File: src/rtl/cal_expr_parser.sv
// Collects ASCII "digit op digit [terminator]" from the UART and presents a/op/b with a valid/ready handshake.
// Define CAL_EQ_TERM_EN to require a '=' or CR after b (adds the GET_EQ state).
module cal_expr_parser #(
   parameter int TIMEOUT_CYCLES = 50_000_000
) (
   input  logic       clk,
   input  logic       rst_n,
   input  logic [7:0] rx_data,
   input  logic       rx_valid,
   output logic [3:0] a,
   output logic [3:0] op,
   output logic [3:0] b,
   output logic       expr_valid,
   input  logic       expr_ready,
   output logic       err,
   output logic [1:0] err_code,
   output logic       busy
);

   localparam int CW = (TIMEOUT_CYCLES > 0) ? $clog2(TIMEOUT_CYCLES + 1) : 1;

   localparam logic [2:0] GET_A  = 3'd0;
   localparam logic [2:0] GET_OP = 3'd1;
   localparam logic [2:0] GET_B  = 3'd2;
`ifdef CAL_EQ_TERM_EN
   localparam logic [2:0] GET_EQ = 3'd3;
`endif
   localparam logic [2:0] HOLD   = 3'd4;

   logic [2:0]    state, cur, nxt;
   logic [CW-1:0] cnt;
   logic          is_dig, is_op, is_term, is_sp;
   logic          ld_a, ld_op, ld_b, bad, ovr, tmo;
   logic          running, nxt_running;

   assign is_dig  = (rx_data >= 8'h30) && (rx_data <= 8'h39);
   assign is_op   = (rx_data == 8'h2A) || (rx_data == 8'h2B) ||
                    (rx_data == 8'h2D) || (rx_data == 8'h2F);
   assign is_term = (rx_data == 8'h3D) || (rx_data == 8'h0D);
   assign is_sp   = (rx_data == 8'h20);

   // The inter-byte timer only runs while a partial expression is pending.
   assign running     = (state == GET_OP) || (state == GET_B)
`ifdef CAL_EQ_TERM_EN
                        || (state == GET_EQ)
`endif
                        ;
   assign nxt_running = (nxt == GET_OP) || (nxt == GET_B)
`ifdef CAL_EQ_TERM_EN
                        || (nxt == GET_EQ)
`endif
                        ;

   always_comb begin
      // A handshake edge frees HOLD, so a coincident byte is parsed as in GET_A.
      cur   = (state == HOLD && expr_ready) ? GET_A : state;
      nxt   = cur;
      ld_a  = 1'b0;
      ld_op = 1'b0;
      ld_b  = 1'b0;
      bad   = 1'b0;
      ovr   = 1'b0;
      tmo   = 1'b0;
      if (state == HOLD && !expr_ready) begin
         ovr = rx_valid;
      end else if (rx_valid) begin
         if (!is_sp) begin
            case (cur)
               GET_A: begin
                  if (is_dig) begin
                     ld_a = 1'b1;
                     nxt  = GET_OP;
                  end else if (!is_term) begin
                     bad = 1'b1;
                  end
               end
               GET_OP: begin
                  if (is_op) begin
                     ld_op = 1'b1;
                     nxt   = GET_B;
                  end else begin
                     bad = 1'b1;
                  end
               end
               GET_B: begin
                  if (is_dig) begin
                     ld_b = 1'b1;
`ifdef CAL_EQ_TERM_EN
                     nxt  = GET_EQ;
`else
                     nxt  = HOLD;
`endif
                  end else begin
                     bad = 1'b1;
                  end
               end
`ifdef CAL_EQ_TERM_EN
               GET_EQ: begin
                  if (is_term) nxt = HOLD;
                  else         bad = 1'b1;
               end
`endif
               default: nxt = GET_A;
            endcase
            if (bad) nxt = GET_A;
         end
      end else if (TIMEOUT_CYCLES > 0 && running && int'(cnt) == TIMEOUT_CYCLES - 1) begin
         tmo = 1'b1;
         nxt = GET_A;
      end
   end

   always_ff @(posedge clk or negedge rst_n) begin
      if (!rst_n) begin
         state      <= GET_A;
         cnt        <= '0;
         a          <= 4'd0;
         op         <= 4'd0;
         b          <= 4'd0;
         expr_valid <= 1'b0;
         busy       <= 1'b0;
         err        <= 1'b0;
         err_code   <= 2'b00;
      end else begin
         state      <= nxt;
         expr_valid <= (nxt == HOLD);
         busy       <= (nxt != GET_A) && (nxt != HOLD);
         if (ld_a)  a  <= rx_data[3:0];
         if (ld_op) op <= rx_data[3:0];
         if (ld_b)  b  <= rx_data[3:0];
         err <= bad | tmo | ovr;
         if (bad)      err_code <= 2'b01;
         else if (tmo) err_code <= 2'b10;
         else if (ovr) err_code <= 2'b11;
         // Saturating counter; any received byte restarts the idle window.
         if (!nxt_running || rx_valid)
            cnt <= '0;
         else if (int'(cnt) < TIMEOUT_CYCLES)
            cnt <= cnt + CW'(1);
      end
   end

endmodule

File: config.mk
export PLATFORM = ihp-sg13g2
export DESIGN_NAME = cal_expr_parser
export DESIGN_NICKNAME = d
export VERILOG_FILES = /design/src/rtl/cal_expr_parser.sv
export SDC_FILE = /design/constraint.sdc
export NUM_CORES = 1
export LEC_CHECK = 0
export ABC_AREA = 1
export ABC_CLOCK_PERIOD_IN_PS = 2300
export BUFFER_PORTS_ARGS = -buffer_cell sg13g2_buf_2
export CAP_MARGIN = 20
export CORE_UTILIZATION = 63
export CTS_CLUSTER_SIZE = 5
export DETAILED_ROUTE_END_ITERATION = 8
export PLACE_DENSITY = 0.92
export SKIP_LAST_GASP = 1
export SYNTH_ARGS = -nofsm -noshare
export SYNTH_HDL_FRONTEND = slang
export SYNTH_SLANG_ARGS = --single-unit
export TNS_END_PERCENT = 20
File: constraint.sdc
create_clock -name clk -period 2.3 [get_ports clk]
set_input_delay 0 -clock clk [delete_from_list [all_inputs] [get_ports clk]]
set_output_delay 0 -clock clk [all_outputs]
set_load 0.03 [all_outputs]
# Word-level counts from Yosys, hierarchy flattened
# Cells that the tools add are included.
[totals]
mem_bits_ro = 0
elab_cells = 94
register_bits = 46
input_bits = 12
output_inout_bits = 17
latchBits = 0
mem_count = 0
ramBits = 0
[op_classes]
multipliers = 0
n_lt_le_gt_ge = 3
n_addsub = 1
bitwise_logic = 2
mux = 44
reduce_logical = 18
eq_ne = 17
div = 0
n_shift = 0
[ops]
columns = ["op", "n"]
rows = [
  ["$mux W26", 2],
  ["$eq A8 B6 Y1 const B", 6],
  ["$mux W1", 28],
  ["$mux W3", 9],
  ["$add A26 B1 Y26 const B", 1],
  ["$eq A26 B26 Y1 const B", 1],
  ["$lt A26 B26 Y1 const B", 1],
  ["$eq A3 B1 Y1 const B", 3],
  ["$eq A3 B2 Y1 const B", 3],
  ["$pmux W3 S3", 1],
  ["$eq A8 B4 Y1 const B", 1],
  ["$ge A8 B6 Y1 const B", 1],
  ["$le A8 B6 Y1 const B", 1],
  ["$logic_or A1 B1 Y1", 7],
  ["$eq A3 B3 Y1 const B", 2],
  ["$mux W2", 3],
  ["$reduce_bool A3 Y1", 2],
  ["$logic_and A1 B1 Y1", 5],
  ["$logic_not A3 Y1", 1],
  ["$ne A3 B3 Y1 const B", 1],
  ["$pmux W1 S3", 1],
  ["$logic_not A1 Y1", 2],
  ["$or A1 B1 Y1", 2],
  ["$reduce_bool A2 Y1", 1],
]

# Depth between registers and ports, before layout
# Gate-level depths: netlist of the first run.
[logic_depth]
word_depth = 18
mapped_depth = 15
depth_no_buf = 14

# Least setup slack after synthesis of the first run
# OpenSTA, ideal clock, no wires.
[synth_timing]
kind = "reg2reg"
from = "reg cnt[0]"
to = "reg cnt[14]"
stages_incl_launch_ff = 10
path_buffers = 0
arrival_time_ns = 1.143
t_required_ns = 2.182
setup_ns = 0.118
period_less_slack_ns = 1.261
path_slack_ns = 1.039
path_cell_list = "dfrbpq_1 nand2_2 nor2_2 nand3_1 nor3_2 nand3_1 nor2_1 nand2_2 o21ai_1 and3_1"
[synth_via]
elab_chain_cells = 10
word_cells_on_any_way = 15
classes_between = "add/sub (1); order compare (1); eq/ne (3); mux (5); reduce/logical (5)"
[synth_lines]
columns = ["item", "line_no", "text"]
rows = [
  ["start, declared", "31", "logic [CW-1:0] cnt;"],
  ["start signal, assigned", "139", "cnt <= cnt + CW'(1);"],
  ["$eq A26 B26 Y1", "107", "end else if (TIMEOUT_CYCLES > 0 && running && int'(cnt) == TIMEOUT_CYCLES - 1) begin"],
  ["$logic_and A1 B1 Y1", "107", ""],
  ["$mux W3", "107", ""],
  ["$mux W3", "66", "end else if (rx_valid) begin"],
  ["$mux W3", "64", "if (state == HOLD && !expr_ready) begin"],
  ["$eq A3 B1 Y1 / $eq A3 B2 Y1 (equally long branches)", "48", "assign nxt_running = (nxt == GET_OP) || (nxt == GET_B)"],
  ["$logic_or A1 B1 Y1", "48", ""],
  ["$logic_not A1 Y1", "136", "if (!nxt_running || rx_valid)"],
  ["$logic_or A1 B1 Y1", "136", ""],
  ["$mux W26 / $reduce_bool A2 Y1 (equally long branches)", "n/a", ""],
]
# Parallel ways exist; a longest one is shown, timed or not. The select of a mux whose other input is x is not followed.
# A chain may end at the register's enable or synchronous reset.

# Final worst setup path of the first run
[layout_timing]
from = "in rx_data[3]"
to = "reg cnt[5]"
[layout_via]
elab_chain_cells = 18
word_cells_on_any_way = 37
classes_between = "order compare (2); eq/ne (9); mux (17); reduce/logical (9)"
[layout_lines]
columns = ["item", "line_no", "text"]
rows = [
  ["start, declared", "8", "input logic [7:0] rx_data,"],
  ["branches (longest 10 deep; another with $ge A8 B6 Y1)", "n/a", ""],
  ["$mux W3 (*)", "67", "if (!is_sp) begin"],
  ["$mux W3 (*)", "66", ""],
  ["$mux W3 (*)", "64", ""],
  ["net nxt[1]", "30", "logic [2:0] state, cur, nxt;"],
  ["$eq A3 B1 Y1 / $eq A3 B2 Y1 (equally long branches)", "48", ""],
  ["$logic_or A1 B1 Y1 (*)", "48", ""],
  ["$logic_not A1 Y1 (*)", "136", ""],
  ["$logic_or A1 B1 Y1 (*)", "136", ""],
  ["$mux W26 / $reduce_bool A2 Y1 (equally long branches)", "n/a", ""],
]
# Mark *: on every way through the listed nets, which the timed path passes. The select of a mux whose other input is x is not followed.

==> results of run 1 <==
stage by stage:
| stage | cell area, µm² | setup WS (ns) | utilization | hold WS, ns |
|---|---|---|---|---|
| floorplan | 4430 | 1.04 | - | 0.0970 |
| global placement | 4720 | 0.619 | 0.712 | 0.208 |
| detailed placement | 4720 | 0.523 | 0.712 | 0.220 |
| CTS | 4900 | 0.469 | 0.738 | 0.0368 |
| global route | 4900 | 0.286 | 0.738 | 0.0494 |
| finish | 4900 | 0.431 | 0.738 | 0.0484 |
layout make-up:
cell class | instances | area share
Clock buffer | 9 | 0.0267
Clock inverter | 2 | 0.00222
Inverter | 35 | 0.0411
Multi-Input combinational cell | 213 | 0.392
Sequential cell | 46 | 0.460
Timing Repair Buffer | 43 | 0.0778
metal layers:
| metal | track usage | wire [µm] | vias to the layer above |
|---|---|---|---|
| Metal1 | - | - | 1104 |
| Metal2 | 0.197 | 3680 | 870 |
| Metal3 | 0.119 | 3100 | 68 |
| Metal4 | 0 | 361 | 4 |
| Metal5 | 0 | 53 | - |
kinds of logic after synthesis:
kind of cell | Yosys count | share of synthesized area
DFF | 46 | 0.509
and+or+nand+nor | 178 | 0.357
xor gates and xnor gates | 1 | 0.00328
buffers and inverters | 40 | 0.0578
AOI/OAI and AO/OA | 34 | 0.0730
state kept, by name, indices dropped and copies added, names as in the netlist:
register	cells
a	4
b	4
busy	1
cnt	26
err	1
err_code	2
expr_valid	1
op	4
state	3
worst max-delay path by stage:
stage	startpoint	to	slack (ns)	cells after the start
3_5_place_dp	state[0]$_DFF_PN0_	cnt[6]$_DFFE_PN0P_	0.52	10
5_1_grt	rx_data[3]	cnt[9]$_DFFE_PN0P_	0.29	13
2_1_floorplan	cnt[0]$_DFFE_PN0P_	cnt[14]$_DFFE_PN0P_	1.04	9
3_3_place_gp	state[0]$_DFF_PN0_	cnt[5]$_DFFE_PN0P_	0.62	10
6_report	rx_data[3]	cnt[5]$_DFFE_PN0P_	0.43	13
4_1_cts	rx_data[3]	cnt[6]$_DFFE_PN0P_	0.47	13
tightest hold or removal path, stage by stage:
cell,delay (ns)
buf_2,0.07
inv_1,0.09
o21ai_1,0.08
power by group through the flow:
stage	clock network, mW	logic (mW)	registers (mW)
global route	0.352	0.0657	1.09
global placement	0	0.0561	1.10
floorplan	0	0.0160	1.11
detailed placement	0	0.0572	1.10
CTS	0.321	0.0597	1.09
finish	0.312	0.0596	1.09
cells in the final DEF (no fill, tap or decap):
master,count
nor2b_1,8
nand2b_1,3
nor3_1,16
nor3_2,12
inv_4,2
nand2_1,52
inv_1,35
a21oi_2,2
nor4_1,1
buf_4,9
dlygate4sd3_1,2
nand2_2,8
nor2_1,46
a21o_1,1
nand4_1,5
and2_1,2
dfrbpq_1,46
buf_1,13
xnor2_1,1
o21ai_1,20
nor2_2,2
a21oi_1,11
buf_2,28
nand3_1,16
nand2b_2,1
nand3b_1,1
nor2b_2,2
and3_1,3
what timing repair did:
action	CTS	global route
setup buffers	0	0
endpoints found under the hold margin	4	0
hold buffers	2	0
==> out/metrics.json, run 1 <==
{
  "result_of_the_run": "finished, final reports clean",
  "postSynthRegisterBits": 46,
  "hp-class": "in -> reg",
  "gr-total-overflow": 0,
  "synth-main-ff-cell": "dfrbpq_1",
  "syn-instance-count": 299,
  "synth_top_area_cell": "dfrbpq_1",
  "fin_cells": 348,
  "cp_num_buf_inv": 5,
  "min_delay_worst_endpoint": "op[2]$_DFFE_PN0P_",
  "cts_buffers": 9,
  "max_slew.worst_pin.slew_ns": 0.314,
  "track_usage": 0.0768,
  "synthDominantCellAreaShare": 0.509,
  "regToRegSetupSlack_ns": 0.47,
  "tapcell_cnt": 0,
  "clk_pin_slew_worst_paths_ns": 0.05,
  "placement.io_buffers": 28,
  "detail_route.vias_per_cell": 5.88,
  "detailed_placer_s_ending_hpwl_mm": 5.61,
  "cts_sinks": 46,
  "wirelength_mm": 7.20,
  "final_cycle_share": 0.812,
  "p_per_area_mw_per_mm2": 299,
  "worstPathCellList": "dlygate4sd3_1, buf_2, inv_4, nor2_1, nand2_1, o21ai_1, nand3_1, a21oi_2, nand2b_2, nand2_2, buf_1, buf_1, nor3_1",
  "cts_tree": "built",
  "synth.lib_cells_used.distinct": 27,
  "p_sw_mw": 0.209,
  "setup.worst_path.class": "in -> reg",
  "final_count_of_hold_timing_violations": 0,
  "floorplan.die.width_um": 119,
  "clockPowerShare": 0.214,
  "syn_area_per_cell_um2": 14.8,
  "max_fanout_violation_count": 0,
  "drt_pre_antenna_iters": 4,
  "fin_total_pwr_mw": 1.46,
  "final-setup-viol-count": 0,
  "floorplan.die.height_um": 119,
  "drcViolationCount": 0,
  "drt.antenna.violating_nets": 0,
  "seqCellArea_mm2": 0.00225,
  "rows": 21,
  "place.gp.congestion": 0.445,
  "syn-cell-area_mm2": 0.00443,
  "grt_start_max_net_pins": 9,
  "clock_latency_ns": 0.23,
  "hold_path_startpoint": "rx_data[2]",
  "multiInputGateArea_mm2": 0.00192,
  "floorplan.initialDensity": 0.668,
  "comb_pwr_share": 0.041,
  "design.die.area_mm2": 0.0141,
  "timing.clock.skew_ns": 0.00875,
  "ctsLongestPathBuffers": 2,
  "path_common_cell": "buf_1",
  "setup_repair_after_global_routing_missed_its_margin": "false",
  "int_pwr_mw": 1.25,
  "netlist_top_cells_count": "52 x nand2_1, 46 x dfrbpq_1, 46 x nor2_1, 33 x inv_1, 20 x o21ai_1",
  "max_cap_violations": 0,
  "r2r_cells": 10,
  "layout_min_cycle_time_ns": 1.87,
  "wl_per_cell_um": 20.7,
  "drt_iter0_drc": 155,
  "ys_warn_count": 1,
  "synthMostInstantiatedCell": "nand2_1",
  "critPathRequiredTime_ns": 2.39,
  "cp_slowest_cell": "dlygate4sd3_1",
  "clock_tree.htree_level_count": 3,
  "fill_cells": 282,
  "critical_path.max_stage_delay_ns": 0.34,
  "relSlewSlack": 0.875,
  "whs_path_depth": 3,
  "p_leak_nw": 136,
  "finish.net_count": 360,
  "yosys-top-cells-area": "dfrbpq_1 51%, nand2_1 8.5%, nor2_1 7.5%, nor3_2 4.4%, o21ai_1 4.1%",
  "worst_r2r_startpoint": "state[0]$_DFF_PN0_",
  "post-place-cells": 335,
  "insertedDiodeCount": 0,
  "num_io_pins": 29,
  "grt_first_pass_wirelength_mm": 12.3,
  "yosysSeqAreaShare": 0.509,
  "seq_power_share": 0.746,
  "layout-area-overhead-vs-synth_pct": 10.6,
  "netSwitchingFraction": 0.143,
  "number_of_antenna_violations_at_the_first_check_in_global_routing": 0,
  "r2r-end": "cnt[5]$_DFFE_PN0P_",
  "worst_path_arrival_ns": 1.96,
  "placeable_core_region_mm2": 0.00663,
  "path_max_fanout": 8,
  "route.vias.total": 2046,
  "fmax_mhz": 535,
  "fin_setup_tns_ns": 0,
  "synthesis.nets": 311,
  "finalMaxSlewViolations": 0,
  "worst_ir_drop_vdd_v": 0.00161,
  "grt_pass1_vias": 2102,
  "worst_setup_path_end_kind": "flip-flop",
  "crit_path_launch_type": "input port",
  "post_cts.resized_instances": 0,
  "drive_above_1_share": 0.190,
  "cts-root-buf": "buf_4",
  "top_family_by_delay_on_critical_path": "buffers and inverters"
}
(Power assumes the default switching activity.)
==> inputs of run 2 (changes only) <==
ABC_CLOCK_PERIOD_IN_PS = 1590   (was 2300)
CORE_UTILIZATION = 52   (was 63)
PLACE_DENSITY = 0.82   (was 0.92)
clock period = 1.59 ns   (was 2.3 ns; I/O delays follow)
==> out/metrics.json, run 2 (synthesis results as in run 1) <==
{
  "result_of_the_run": "finished, final reports clean",
  "clk_pin_slew_worst_paths": {"value": 0.05, "unit": "ns", "change": "about the same"},
  "wl_metal2": {"value": 3.83, "unit": "mm", "change": "+3.9%"},
  "hp-class": "in -> async",
  "final_count_of_hold_timing_violations": {"value": 0, "change": "unchanged"},
  "crit_path_launch_type": "flip-flop",
  "metal3_length": {"value": 3.39, "unit": "mm", "change": "+9.4%"},
  "most_common_cell_after_layout_fill_and_taps_aside": "nand2_1",
  "cts_buffers": {"value": 9, "change": "unchanged"},
  "route.metal4.wl": {"value": 347, "unit": "µm", "change": "-3.9%"},
  "top_family_by_delay_on_critical_path": "simple AND/OR/NAND/NOR gates",
  "timing.clock.skew": {"value": 0.00746, "unit": "ns", "change": "-0.00129 ns"},
  "worst_ir_drop_vdd": {"value": 0.00295, "unit": "V", "change": "+84%"},
  "critPathRequiredTime": {"value": 1.70, "unit": "ns", "change": "-0.69 ns"},
  "cp_num_buf_inv": {"value": 2, "change": "-3"},
  "place.gp.congestion": {"value": 0.447, "change": "+0.49%"},
  "worst_setup_path_end_kind": "flip-flop",
  "layout_min_cycle_time_ns": 1.56,
  "cts-root-buf": "buf_4",
  "number_of_antenna_violations_at_the_first_check_in_global_routing": {"value": 0, "change": "unchanged"},
  "path_max_fanout": {"value": 4, "change": "-4"},
  "grt_first_pass_wirelength": {"value": 12.2, "unit": "mm", "change": "-0.88%"},
  "placement.io_buffers": {"value": 28, "change": "unchanged"},
  "fill_cells": {"value": 422, "change": "+50%"},
  "seqCellArea": {"value": 0.00226, "unit": "mm²", "change": "+0.16%"},
  "insertedDiodeCount": {"value": 0, "change": "unchanged"},
  "detail_route.vias_per_cell": {"value": 6.01, "change": "+2.1%"},
  "fin_total_pwr": {"value": 2.12, "unit": "mW", "change": "+45%"},
  "cts_sinks": {"value": 46, "change": "unchanged"},
  "worst_hold_slack": {"value": 0.0134, "unit": "ns", "change": "-0.0350 ns"},
  "flip_flop_count_of_the_largest_register_after_layout": {"value": 26, "change": "unchanged"},
  "finalMaxSlewViolations": {"value": 0, "change": "unchanged"},
  "largest_register": "cnt",
  "final-setup-viol-count": {"value": 0, "change": "unchanged"},
  "grt_start_max_net_pins": {"value": 9, "change": "unchanged"},
  "max_fanout_violation_count": {"value": 0, "change": "unchanged"},
  "max_cap_violations": {"value": 0, "change": "unchanged"},
  "multiInputGateArea": {"value": 0.00196, "unit": "mm²", "change": "+2.2%"},
  "cp_slowest_cell": "dfrbpq_1",
  "setup.worst_path.class": "reg -> reg",
  "grt_pass1_vias": {"value": 2127, "change": "+1.2%"},
  "tapcell_cnt": {"value": 0, "change": "unchanged"},
  "wirelength": {"value": 7.57, "unit": "mm", "change": "+5.1%"},
  "critical_path.max_stage_delay": {"value": 0.20, "unit": "ns", "change": "-0.14 ns"},
  "track_usage": {"value": 0.0668, "change": "-0.0100"},
  "drt_pre_antenna_iters": {"value": 4, "change": "unchanged"},
  "most-common-layout-cells": "49 x nand2_1, 45 x nor2_1, 44 x dfrbpq_1",
  "ctsLongestPathBuffers": {"value": 2, "change": "unchanged"},
  "drt.antenna.violating_nets": {"value": 0, "change": "unchanged"},
  "p_per_area": {"value": 418, "unit": "mW/mm²", "change": "+40%"},
  "clock_latency": {"value": 0.23, "unit": "ns", "change": "about the same"},
  "drive_above_1_share": {"value": 0.216, "change": "+0.0262"},
  "floorplan.die.width": {"value": 127, "unit": "µm", "change": "+7.1%"},
  "setup_repair_after_global_routing_missed_its_margin": "true",
  "gr-total-overflow": {"value": 0, "change": "unchanged"},
  "wl_per_cell": {"value": 20.7, "unit": "µm", "change": "about the same"},
  "p_leak": {"value": 227, "unit": "nW", "change": "+67%"},
  "design.die.area": {"value": 0.0162, "unit": "mm²", "change": "+15%"},
  "fmax_mhz": 641,
  "final_cycle_share": 0.981,
  "placeable_core_region": {"value": 0.00832, "unit": "mm²", "change": "+25%"},
  "worst_path_arrival": {"value": 1.67, "unit": "ns", "change": "-0.29 ns"},
  "rows": {"value": 24, "change": "+14%"},
  "route.vias.total": {"value": 2198, "change": "+7.4%"},
  "cts_tree": "built",
  "clock_tree.htree_level_count": {"value": 3, "change": "unchanged"},
  "drcViolationCount": {"value": 0, "change": "unchanged"},
  "relSlewSlack": {"value": 0.912, "change": "+0.0369"},
  "worstPathCellList": "nand2_1, nor2_2, nand3_1, nor3_2, nand3_1, buf_1, nor2_1, nand2_2, buf_1, xnor2_1, nor2_1",
  "floorplan.initialDensity": {"value": 0.532, "change": "-0.135"},
  "worstSetupStartpoint": "cnt[2]$_DFFE_PN0P_",
  "drt_iter0_drc": {"value": 149, "change": "-3.9%"},
  "layout-area-overhead-vs-synth_pct": 14.6,
  "floorplan.die.height": {"value": 127, "unit": "µm", "change": "+7.1%"},
  "detailed_placer_s_ending_hpwl": {"value": 5.90, "unit": "mm", "change": "+5.1%"},
  "finish.net_count": {"value": 378, "change": "+5.0%"},
  "max_slew.worst_pin.slew": {"value": 0.222, "unit": "ns", "change": "-0.0926 ns"},
  "worst_r2r_startpoint": "cnt[2]$_DFFE_PN0P_",
  "num_io_pins": {"value": 29, "change": "unchanged"}
}
[run 2: timing repair]
action                                  CTS  global route
setup buffers                             0            13
endpoints found under the setup margin    0            22
gates resized for setup                   0            12
hold endpoints to repair                  2             0
hold buffers                              1             0
[run 2: area by class of cell]
type	instances	share of cell area
inverter	35	0.0397
timing repair buffer	61	0.101
clock buffer	9	0.0258
multi-input combinational	213	0.386
sequential	46	0.445
clock inverter	2	0.00215
[run 2: path summary, 6_finish.rpt]
path | cells past startpoint | slack (ns) | to
min in group clk | 3 | 0.03 | b[2]$_DFFE_PN0P_
hold / removal | 1 | 0.01 | cnt[13]$_DFFE_PN0P_
setup reg to reg | 11 | 0.03 | cnt[13]$_DFFE_PN0P_
max in group asynchronous | 3 | 1.07 | cnt[8]$_DFFE_PN0P_
hold reg to reg | 1 | 0.29 | op[3]$_DFFE_PN0P_
setup / recovery | 11 | 0.03 | cnt[13]$_DFFE_PN0P_
[run 2: power by group]
part           internal (mW)  switching (mW)
logic                 0.0280          0.0567
registers               1.57         0.00365
clock network          0.212           0.246
total                   1.81           0.306
[run 2: through the flow]
step,setup TNS (ns),setup WS [ns],util,cell area [µm²],cells
final,0,0.0294,0.610,5070,366
after CTS,0,0.0579,0.592,4930,353
after floorplan,0,0.329,-,4430,299
after global routing,-0.192,-0.0376,0.610,5070,366
after global placement,0,0.105,0.573,4770,341
after detailed placement,0,0.0777,0.573,4770,341
[run 2: layer usage]
layer / share of wire / global-route usage
Metal2: 0.51 / 0.172
Metal3: 0.45 / 0.102
Metal4: 0.046 / 0.00178
Metal5: 0.00026 / 0
==> inputs of run 3 (changes only) <==
CELL_PAD_IN_SITES_DETAIL_PLACEMENT = 1   (was default)
CELL_PAD_IN_SITES_GLOBAL_PLACEMENT = 1   (was default)
CORE_UTILIZATION = 41   (was 52)
==> out/metrics.json, run 3 (synthesis results as in run 1) <==
{
  "ctsLongestPathBuffers": {"value": 2, "change": "unchanged"},
  "gr-total-overflow": {"value": 0, "change": "unchanged"},
  "worst_ir_drop_vdd": {"value": 0.00334, "unit": "V", "change": "+13%"},
  "worst_r2r_startpoint": "state[0]$_DFF_PN0_",
  "fill_cells": {"value": 761, "change": "+80%"},
  "layout_min_cycle_time": {"value": 1.48, "unit": "ns", "change": "-0.0820 ns"},
  "grt_start_max_net_pins": {"value": 9, "change": "unchanged"},
  "wl_per_cell": {"value": 22.9, "unit": "µm", "change": "+11%"},
  "r2r_cells": {"value": 10, "change": "-1"},
  "number_of_antenna_violations_at_the_first_check_in_global_routing": {"value": 0, "change": "unchanged"},
  "drt_iter0_drc": {"value": 97, "change": "-35%"},
  "final_util": {"value": 0.481, "change": "-0.129"},
  "drive_above_1_share": {"value": 0.218, "change": "+0.00178"},
  "whs_path_depth": 3,
  "clock_tree.htree_level_count": {"value": 3, "change": "unchanged"},
  "worstPathCellList": "dlygate4sd3_1, buf_2, inv_4, nor2_1, nand2_1, o21ai_1, nand3_1, a21oi_2, nand2b_2, nand2_2, buf_1, buf_1, nor3_1",
  "max_slew.worst_pin.slew": {"value": 0.214, "unit": "ns", "change": "-0.00780 ns"},
  "rows": {"value": 27, "change": "+13%"},
  "place.gp.congestion": {"value": 0.456, "change": "+1.8%"},
  "cts-root-buf": "buf_4",
  "path_common_cell": "buf_1",
  "cp_slowest_cell": "dlygate4sd3_1",
  "tapcell_cnt": {"value": 0, "change": "unchanged"},
  "fmax": {"value": 676, "unit": "MHz", "change": "+5.5%"},
  "finish.net_count": {"value": 375, "change": "-0.79%"},
  "detailed_placer_s_ending_hpwl": {"value": 6.66, "unit": "mm", "change": "+13%"},
  "final-setup-viol-count": {"value": 0, "change": "unchanged"},
  "r2r-end": "cnt[23]$_DFFE_PN0P_",
  "clk_pin_slew_worst_paths": {"value": 0.05, "unit": "ns", "change": "about the same"},
  "grt_first_pass_wirelength": {"value": 13.7, "unit": "mm", "change": "+13%"},
  "max_cap_violations": {"value": 0, "change": "unchanged"},
  "p_per_area": {"value": 420, "unit": "mW/mm²", "change": "+0.56%"},
  "worst_setup_path_end_kind": "flip-flop",
  "max_fanout_violation_count": {"value": 0, "change": "unchanged"},
  "setup.worst_path.class": "in -> reg",
  "detail_route.vias_per_cell": {"value": 5.77, "change": "-3.9%"},
  "result_of_the_run": "finished, final reports clean",
  "final_cycle_share": {"value": 0.930, "change": "-0.0516"},
  "floorplan.initialDensity": {"value": 0.420, "change": "-0.112"},
  "hold_path_startpoint": "rx_valid",
  "floorplan.die.height": {"value": 139, "unit": "µm", "change": "+9.1%"},
  "route.vias.total": {"value": 2094, "change": "-4.7%"},
  "track_usage": {"value": 0.0615, "change": "-0.00531"},
  "fin_setup_tns": {"value": 0, "unit": "ns", "change": "unchanged"},
  "num_io_pins": {"value": 29, "change": "unchanged"},
  "drcViolationCount": {"value": 0, "change": "unchanged"},
  "relSlewSlack": {"value": 0.915, "change": "+0.00311"},
  "worstSetupStartpoint": "rx_data[3]",
  "drt.antenna.violating_nets": {"value": 0, "change": "unchanged"},
  "most_common_cell_after_layout_fill_and_taps_aside": "nand2_1",
  "clock_latency": {"value": 0.23, "unit": "ns", "change": "about the same"},
  "placement.io_buffers": {"value": 28, "change": "unchanged"},
  "cts_sinks": {"value": 46, "change": "unchanged"},
  "final_count_of_hold_timing_violations": {"value": 0, "change": "unchanged"},
  "critical_path.max_stage_delay": {"value": 0.34, "unit": "ns", "change": "+0.14 ns"},
  "largest_register": "cnt",
  "min_delay_worst_endpoint": "state[2]$_DFF_PN0_",
  "regToRegSetupSlack": {"value": 0.12, "unit": "ns", "change": "+0.09 ns"},
  "hp-class": "in -> reg",
  "crit_path_launch_type": "input port",
  "grt_pass1_vias": {"value": 2280, "change": "+7.2%"},
  "finalMaxSlewViolations": {"value": 0, "change": "unchanged"},
  "layout-area-overhead-vs-synth_pct": 14.3,
  "p_leak": {"value": 322, "unit": "nW", "change": "+42%"},
  "timing.clock.skew": {"value": 0.00557, "unit": "ns", "change": "-0.00189 ns"},
  "path_max_fanout": {"value": 6, "change": "+2"},
  "placeable_core_region": {"value": 0.0105, "unit": "mm²", "change": "+27%"},
  "wirelength": {"value": 8.31, "unit": "mm", "change": "+9.7%"},
  "cts_tree": "built",
  "design.die.area": {"value": 0.0193, "unit": "mm²", "change": "+19%"},
  "insertedDiodeCount": {"value": 0, "change": "unchanged"},
  "most-common-layout-cells": "49 x nand2_1, 46 x dfrbpq_1, 44 x nor2_1",
  "floorplan.die.width": {"value": 139, "unit": "µm", "change": "+9.1%"},
  "worst_path_arrival": {"value": 1.58, "unit": "ns", "change": "-0.09 ns"},
  "drt_pre_antenna_iters": {"value": 4, "change": "unchanged"},
  "cts_buffers": {"value": 9, "change": "unchanged"},
  "flip_flop_count_of_the_largest_register_after_layout": {"value": 26, "change": "unchanged"},
  "critPathRequiredTime": {"value": 1.69, "unit": "ns", "change": "about the same"},
  "setup_repair_after_global_routing_missed_its_margin": "true"
}
==> run 3: area by class of cell <==
cell class | instances | area [µm²] | area share
inverters | 35 | 201 | 0.0398
clock inverters | 2 | 10.9 | 0.00215
flip-flops and latches | 46 | 2250 | 0.445
multi-input cells | 213 | 1960 | 0.386
clock buffers | 9 | 131 | 0.0258
repair buffers | 58 | 510 | 0.101
==> run 3: worst max path at each step <==
| stage | to |
|---|---|
| floorplan | cnt[14]$_DFFE_PN0P_ |
| global placement | cnt[19]$_DFFE_PN0P_ |
| detailed placement | cnt[19]$_DFFE_PN0P_ |
| CTS | cnt[19]$_DFFE_PN0P_ |
| global route | cnt[6]$_DFFE_PN0P_ |
| finish | cnt[23]$_DFFE_PN0P_ |
==> run 3: power breakdown <==
part	internal [mW]	switching [mW]
Combinational	0.0292	0.0578
Sequential	1.57	0.00398
Clock	0.212	0.251
==> run 3: layer usage <==
metal	track usage	part of all wire	vias to the layer above	wire length (µm)
Metal1	-	-	1130	-
Metal2	0.159	0.55	947	4550
Metal3	0.0950	0.44	17	3620
Metal4	0.000242	0.017	0	140
Metal5	0	0	-	0
==> run 3: timing repair <==
action	4_1_cts	5_1_grt
setup endpoints to repair	0	26
setup buffers	0	7
resized for setup	0	10
hold endpoints to repair	5	0
hold buffers	2	0
==> run 3: worst max-delay path: cells and delay by family <==
family / cells / cell delay [ns]
AOI/OAI and AO/OA: 2 / 0.20
buffers and inverters: 5 / 0.68
and+or+nand+nor: 6 / 0.71
==> run 3: metrics by stage <==
| step | hold slack (ns) | worst slack [ns] | std cells | total power [mW] | cell area [µm²] |
|---|---|---|---|---|---|
| after CTS | 0.0304 | 0.00810 | 356 | 2.14 | 4960 |
| after global routing | 0.0290 | -0.0463 | 363 | 2.18 | 5060 |
| after global placement | 0.208 | 0.0584 | 343 | 1.68 | 4780 |
| after floorplan | 0.0970 | 0.329 | 299 | 1.63 | 4430 |
| after detailed placement | 0.216 | 0.0165 | 343 | 1.68 | 4780 |
| final | 0.0367 | 0.111 | 363 | 2.13 | 5060 |
